<file path="src/rtl/ntt_pkg.sv">
// Shared NTT types and constants: coefficient word, butterfly operand pair, loader FSM states.
// Pure declarations; no logic, no latency, no flow control.
package ntt_pkg;
    localparam int COEF_W = 64;
    localparam int N      = 32;
    localparam int LOG2N  = $clog2(N);
    localparam int HALF_N = N / 2;

    typedef logic [COEF_W-1:0] coef_t;

    typedef struct packed {
        coef_t b;
        coef_t a;
    } pair_t;

    typedef enum logic {
        ST_FILL  = 1'b0,
        ST_DRAIN = 1'b1
    } ld_state_t;
endpackage

</file>
<file path="src/rtl/ntt_coef_bank.sv">
// One polynomial frame of coefficients: single write port, dual read at j and j+pN/2.
// Latency: write lands on the next edge; reads are combinational. No flow control of its own.
module ntt_coef_bank
    import ntt_pkg::*;
#(
    parameter int pCOEF_WIDTH = COEF_W,
    parameter int pN          = N
) (
    input  logic                      clk,
    input  logic                      we,
    input  logic [$clog2(pN)-1:0]     wa,
    input  logic [pCOEF_WIDTH-1:0]    wd,
    input  logic [$clog2(pN)-2:0]     ra,
    output logic [pCOEF_WIDTH-1:0]    rd_lo,
    output logic [pCOEF_WIDTH-1:0]    rd_hi
);
    logic [pCOEF_WIDTH-1:0] mem [pN];

    always_ff @(posedge clk) begin
        if (we) begin
            mem[wa] <= wd;
        end
    end

    // pN is a power of two, so the top address bit selects the upper half.
    assign rd_lo = mem[{1'b0, ra}];
    assign rd_hi = mem[{1'b1, ra}];
endmodule

</file>
<file path="src/rtl/ntt_loader.sv">
// Buffers a pN-coefficient frame and emits {x[j+pN/2], x[j]} pairs; NTT_LOADER_PINGPONG_EN adds a 2nd bank.
// Latency: pair 0 valid one edge after the final coefficient is accepted; then one pair per cycle.
// Backpressure: s_rdy low while no bank is empty; ld_d/ld_last held while ld_vld && !ld_rdy.
module ntt_loader
    import ntt_pkg::*;
#(
    parameter int pDATA_WIDTH = $bits(pair_t),
    parameter int pCOEF_WIDTH = COEF_W,
    parameter int pN          = N
) (
    input  logic                   clk,
    input  logic                   rstn,
    input  logic                   s_vld,
    output logic                   s_rdy,
    input  logic [pCOEF_WIDTH-1:0] s_d,
    input  logic                   s_last,
    output logic                   ld_vld,
    input  logic                   ld_rdy,
    output logic [pDATA_WIDTH-1:0] ld_d,
    output logic                   ld_last,
    output logic                   err
);
    localparam int AW = $clog2(pN);
    localparam int JW = AW - 1;
    localparam logic [AW-1:0] WI_LAST = AW'(pN - 1);
    localparam logic [JW-1:0] J_LAST  = JW'(pN / 2 - 1);

    logic [AW-1:0]          wi;
    logic [JW-1:0]          rj;
    logic                   acc, frame_done, adv, fin, load, s_rdy_d;
    logic [pCOEF_WIDTH-1:0] src_lo, src_hi;

    assign acc        = s_vld && s_rdy;
    assign frame_done = acc && (wi == WI_LAST);
    assign adv        = !ld_vld || ld_rdy;
    assign fin        = ld_vld && ld_rdy && ld_last;

    always_ff @(posedge clk or negedge rstn) begin
        if (!rstn) begin
            wi    <= '0;
            err   <= 1'b0;
            s_rdy <= 1'b0;
        end else begin
            err   <= acc && (s_last != (wi == WI_LAST));
            s_rdy <= s_rdy_d;
            if (acc) begin
                wi <= wi + AW'(1);
            end
        end
    end

`ifdef NTT_LOADER_PINGPONG_EN
    logic [1:0]             full, full_nxt;
    logic                   wb, rb, rb_nxt;
    logic [pCOEF_WIDTH-1:0] lo0, hi0, lo1, hi1;

    always_comb begin
        full_nxt = full;
        if (frame_done) full_nxt[wb] = 1'b1;
        if (fin)        full_nxt[rb] = 1'b0;
    end

    // On the final-pair handshake the read side already looks at the other bank,
    // so a waiting frame starts draining without a bubble.
    assign rb_nxt  = rb ^ fin;
    assign s_rdy_d = !full_nxt[wb ^ frame_done];
    assign load    = adv && full[rb_nxt];
    assign src_lo  = rb_nxt ? lo1 : lo0;
    assign src_hi  = rb_nxt ? hi1 : hi0;

    always_ff @(posedge clk or negedge rstn) begin
        if (!rstn) begin
            full <= '0;
            wb   <= 1'b0;
            rb   <= 1'b0;
        end else begin
            full <= full_nxt;
            wb   <= wb ^ frame_done;
            rb   <= rb_nxt;
        end
    end

    ntt_coef_bank #(.pCOEF_WIDTH(pCOEF_WIDTH), .pN(pN)) u_bank0 (
        .clk(clk), .we(acc && !wb), .wa(wi), .wd(s_d), .ra(rj), .rd_lo(lo0), .rd_hi(hi0)
    );
    ntt_coef_bank #(.pCOEF_WIDTH(pCOEF_WIDTH), .pN(pN)) u_bank1 (
        .clk(clk), .we(acc && wb), .wa(wi), .wd(s_d), .ra(rj), .rd_lo(lo1), .rd_hi(hi1)
    );
`else
    ld_state_t state, state_nxt;

    always_ff @(posedge clk or negedge rstn) begin
        if (!rstn) begin
            state <= ST_FILL;
        end else begin
            state <= state_nxt;
        end
    end

    always_comb begin
        state_nxt = state;
        case (state)
            ST_FILL:  if (frame_done) state_nxt = ST_DRAIN;
            ST_DRAIN: if (fin)        state_nxt = ST_FILL;
            default:  state_nxt = ST_FILL;
        endcase
    end

    always_comb begin
        s_rdy_d = (state_nxt == ST_FILL);
        load    = adv && (state == ST_DRAIN) && !fin;
    end

    ntt_coef_bank #(.pCOEF_WIDTH(pCOEF_WIDTH), .pN(pN)) u_bank0 (
        .clk(clk), .we(acc), .wa(wi), .wd(s_d), .ra(rj), .rd_lo(src_lo), .rd_hi(src_hi)
    );
`endif

    always_ff @(posedge clk or negedge rstn) begin
        if (!rstn) begin
            ld_vld  <= 1'b0;
            ld_last <= 1'b0;
            ld_d    <= '0;
            rj      <= '0;
        end else if (load) begin
            ld_vld  <= 1'b1;
            ld_d    <= {src_hi, src_lo};
            ld_last <= (rj == J_LAST);
            rj      <= rj + JW'(1);
        end else if (ld_vld && ld_rdy) begin
            ld_vld  <= 1'b0;
            ld_last <= 1'b0;
        end
    end
endmodule

</file>
<file path="config.mk">
export PLATFORM = ihp-sg13g2
export DESIGN_NAME = ntt_loader
export DESIGN_NICKNAME = d
export VERILOG_FILES = /design/src/rtl/ntt_pkg.sv /design/src/rtl/ntt_coef_bank.sv /design/src/rtl/ntt_loader.sv
export SDC_FILE = /design/constraint.sdc
export NUM_CORES = 2
export LEC_CHECK = 0
export ABC_AREA = 1
export BUFFER_PORTS_ARGS = -buffer_cell sg13g2_buf_2
export CAP_MARGIN = 20
export CORE_MARGIN = 22
export CORE_UTILIZATION = 35
export CTS_CLUSTER_DIAMETER = 120
export CTS_CLUSTER_SIZE = 7
export DETAILED_ROUTE_END_ITERATION = 12
export HOLD_SLACK_MARGIN = 0.12
export SYNTH_ARGS = -nofsm -noshare
export SYNTH_HDL_FRONTEND = slang
export SYNTH_SLANG_ARGS = --single-unit
</file>
<file path="constraint.sdc">
create_clock -name clk -period 1.3 [get_ports clk]
set_input_delay 0.26 -clock clk [delete_from_list [all_inputs] [get_ports clk]]
set_output_delay 0.26 -clock clk [all_outputs]
set_load 0.1 [all_outputs]
</file>
[Yosys cells after proc, flatten, opt, wreduce, memory -nomap -nowiden]
Memories as Yosys holds them, arrays and structs flattened. A register that Yosys moved wholly into a read port is not among the register bits.
Index checks and enable logic that the tools add are counted.
Word-level totals
  register bits: 14
  RAM bits: 2048
  bits of input ports: 69
  output and inout bits: 132
  logic and storage cells: 36
  memories kept: 1
Memory list
  u_bank0.mem: words 32, width 64, read ports 2, clocked after memory_dff 2, write ports 1, line ntt_coef_bank.sv:17  | logic [pCOEF_WIDTH-1:0] mem [pN];
Cells by class
  add/subtract/negate cells: 2
  eq/ne operators: 3
  muxes and demuxes: 8
  bitwise logic cells: 2
  reduce and logical (&&, ||, !) cells: 13
Operators with widths (number)
  $logic_and 1x1->1: 7
  $mux 1: 7
  $add 5x1->5 const B: 1
  $eq 5x5->1 const B: 1
  $add 4x1->4 const B: 1
  $eq 4x4->1 const B: 1
  $logic_not 1->1: 4
  $not 1->1: 2
  $pmux 1 s2: 1
  $reduce_bool 2->1: 1
  $logic_or 1x1->1: 1
  $ne 1x1->1: 1

[Longest topological paths before layout]
  depth after elaboration: 5
  gate-level depth with buffers: 14
  depth with buffers taken out: 10

[Modules after synthesis]
A second synthesis with hierarchy kept.
Unflattened totals
  cell total of the unflattened synthesis: 12614
  area, all modules: 210377.8 sq um
By module, submodules not included
  ntt_coef_bank: times used 1, cells an instance 11997, area each 198852.8 sq um, seq. area each 100329.1 sq um
  ntt_loader: times used 1, cells an instance 617, area each 11525.0 sq um, seq. area each 6956.4 sq um

[Least setup slack after synthesis]
OpenSTA, ideal clock, no wires.
  kind: register to register
  start point: register s_rdy
  end point: memory u_bank0.mem[15][10] (netlist name)
  setup time: 0.128 ns
  arrival: 1.250 ns
  data required time: 1.172 ns
  slack: -0.078 ns
  stages on the path, launching flop included: 10
  path buffers: 5
  clock period less this slack: 1.378 ns
  cell sequence: dfrbpq_1 > nand2_1 > buf_4 > nor2_1 > buf_8 > nand2_1 > buf_4 > buf_8 > buf_8 > o21ai_1
On the way
  cells in the longest elaborated chain, start to end: 3
Ends and longest elaborated chain
  start, declared: line ntt_loader.sv:14  | output logic s_rdy,
  start signal, assigned: line ntt_loader.sv:45  | s_rdy <= s_rdy_d;
  $logic_and 1x1->1: line ntt_loader.sv:33  | assign acc = s_vld && s_rdy;
  $mux 1: line ntt_coef_bank.sv:20  | if (we) begin
  $mux 1 (implied by the code): line ntt_coef_bank.sv:21  | mem[wa] <= wd;
  end, declared: line ntt_coef_bank.sv:17
Every way passes these cells.

==> summary.txt <==
Synth
  • Syn Area/Cell: 16.26 sq um
  • FF+latch count, synth: 2190
  • Area contributors post-synth: dfrbpq_1, nand2_1, o21ai_1, nand3_1, buf_8
  • Post-synthesis sequential area ratio: 54.03%
  • Synth top area share: 54.03%
  • Synth Warn #: 1
  • Leading area contributor after synthesis: dfrbpq_1
  • Synth Cell Area: 198600 sq um
  • Post-synthesis cell type count: 26
  • Syn Inst Count: 12210

Power
  • Total power: 267.1 mW
  • Pwr dens: 1023 nW/um^2
  • P_leak: 21110 nW
  • Max VDD drop: 31970 uV

Critical path
  • CP required: 1.63 ns
  • Crit. End Element: flip-flop
  • Worst Reg-to-Reg Cells: 14
  • Crit-path most repeated cell: buf_8
  • CP max stage cell: dfrbpq_1
  • Crit-path max FO: 8
  • Kind of critical path: reg2reg
  • Crit path launch type: flip-flop
  • Crit path cell chain: buf_8 > inv_4 > nor2_2 > buf_2 > buf_8 > buf_8 > buf_8 > buf_8 > a21oi_1 > nand3_1 > nand3_1 > nand2_2 > nand2_1 > nand2_1
  • Arrival time worst endpoint: 1.78 ns
  • Max incr delay on CP: 0.20 ns

GRT
  • Metal4 GRT Util: 0.1927%
  • Global-route wire length before repair: 720600 um
  • Vias in the first global route: 92210
  • GR Overflow Total: 0
  • Overall Global Routing Usage: 9.720%
  • Initial antenna violation count: 8
  • Pin count of the biggest net entering global routing: 9
  • Grt Metal2 use: 22.59%
  • Metal3 global-route usage: 16.61%
  • Busiest layer in global routing: Metal2

Timing
  • Worst slew margin: 82.88%
  • Clk_skew: 0.02049 ns
  • Hold slack: 0.2532 ns
  • Final Cycle Share: 111.5%
  • Max-fanout violation count: 0
  • Final hold viol count: 0
  • Slew Limit Fails: 0
  • Minimum clock period: 1.450 ns
  • RSZ-0062 raised after global routing: yes
  • Least-Margin Pin Slew: 0.4294 ns
  • Post-route setup slack: -0.1495 ns
  • Peak Freq: 0.6899 GHz
  • Final setup fails: 572

Floorplanning
  • Rows: 199
  • Total die area: 635500 sq um
  • Die X: 797.2 um
  • Die H: 797.2 um
  • Core Footprint: 566200 sq um
  • I/O pin count: 201
  • Tap Count: 0
  • Initial Utilization: 35.07%

Routing
  • Via density: 5.709
  • Vias: 92390
  • Wire length on Metal4: 18300 um
  • WL per Instance: 30.80 um
  • # DRC: 0
  • Post-Route WL: 498500 um
  • Detailed Route Iter0 Violations: 4822
  • WL Metal3: 229900 um
  • DR pass1 iterations: 5
  • Wl on Metal2: 250100 um
  • Post-route ant nets: 0

Layout
  • Commonest non-fill, non-tap cell in the layout: nand2_1
  • Finished layout cell area: 261000 sq um
  • Final design utilization: 46.10%
  • Layout fillers: 32640
  • Most frequent cells in the layout: nand2_1, dfrbpq_1, o21ai_1, tiehi, nand3_1
  • Fin cells: 16180
  • P&R area growth vs syn: 31.45%
  • Final Net Count: 16240
  • Share of cells above drive strength 1: 18.37%

Clock network
  • Sinks on Clock Net: 2190
  • CTS clk-pin slew, worst paths: 0.02 ns
  • Cts bufs inserted: 388
  • Later-pin clock latency in the skew report: 0.46 ns
  • H-tree depth: 6
  • CTS Buffer Depth: 4
  • Root Buffer: buf_16
  • CTS tree: done

Flow run
  • Max_cap viols: 0

Outcome
  • Status: complete, but fails checks
  • Failing checks: setup timing

Place
  • Final HPWL DP: 377700 um
  • Placed standard-cell area: 229500 sq um
  • Gpl congestion: 0.4742
  • Dpl cells: 15570
  • Input/output buffers: 200

Worst hold path
  • Hold depth: 3
  • Kind of path behind the tightest hold check: in2reg
## cells by family after synthesis
family                 share of synthesized area, %
AND/OR/NAND/NOR                               23.87
XOR/XNOR                                    0.04386
AO/OA/AOI/OAI                                 11.56
flip-flops                                    54.03
buffers and inverters                         10.49
other                                      0.003655
## registers in the layout (all words and copies together) (netlist names)
register	cells
ld_d	128
ld_vld	1
state	1
wi	5
rj	4
u_bank0.mem	2048
s_rdy	1
err	1
ld_last	1
## final cells by class
class	count	area (sq um)	share of cell area (%)
antenna	2	10.89	0.004171
sequential	2190	107400	41.14
multi-input combinational	8456	72270	27.69
tie	2048	14860	5.695
timing repair buffer	2650	46070	17.65
clock inverter	4	27.22	0.01043
inverter	435	2451	0.9392
clock buffer	399	17920	6.868
## layer usage
metal / part of all wire (%) / up-vias
Metal1: - / 47360
Metal2: 50 / 42740
Metal3: 46 / 2275
Metal4: 3.7 / 24
Metal5: 0.036 / -
## worst max-delay path, delay by kind of cell, from the launching register on
| family | cells | cell delay, ns |
|---|---|---|
| buffers and inverters | 7 | 0.62 |
| AO/OA/AOI/OAI | 1 | 0.06 |
| flip-flops | 1 | 0.20 |
| AND/OR/NAND/NOR | 6 | 0.45 |
## repair_timing
action | in CTS | in global routing
gates cloned | 0 | 0
pin swaps | 167 | 192
hold buffers | 58 | 0
hold endpoints to repair | 258 | 0
setup buffers | 103 | 74
setup endpoints to repair | 1978 | 1828
gates resized for setup | 921 | 433
## synthesized netlist by cell type
cell type and count:
nand2_1 3572, dfrbpq_1 2190, o21ai_1 2116, nand3_1 1090, nand2b_1 541, inv_1 428
a21oi_1 385, buf_4 379, buf_8 373, nor2_1 368, buf_1 205, nor2b_2 162
buf_2 141, nor2b_1 106, nor3_1 42, buf_16 30, nand2_2 20, nor2_2 19
a21oi_2 18, nor3_2 10, xnor2_1 6, inv_4 5, and2_1 1, inv_2 1
inv_8 1, tiehi 1
## power by group
part | total, mW | switching (mW) | internal (mW)
logic | 85.0 | 47.0 | 38.0
registers | 116 | 5.61 | 110
clock network | 66.3 | 22.1 | 44.1
total | 267 | 74.8 | 192
## through the flow
step / setup TNS (ns) / setup WS (ns)
after floorplan: -0.2384 / -0.01710
after global placement: -293.21 / -0.4075
after detailed placement: -333.01 / -0.4269
after CTS: -44.59 / -0.1310
after global routing: -133.92 / -0.2433
final: -17.67 / -0.1495
## path summary, 6_finish.rpt
check / end / startpoint / slack [ns]
worst max-delay path: ld_d[127] / rj[1] / -0.15
worst max register to register: ld_d[127] / rj[1] / -0.15
worst min register to register: u_bank0.mem[29][52] / u_bank0.mem[29][52] / 0.28
min in group asynchronous: rj[1] / rstn / 0.57
max in group asynchronous: wi[0] / rstn / 0.31
worst min-delay path: u_bank0.mem[17][27] / s_d[27] / 0.25
No activity file was read; power rests on OpenSTA's default activity.
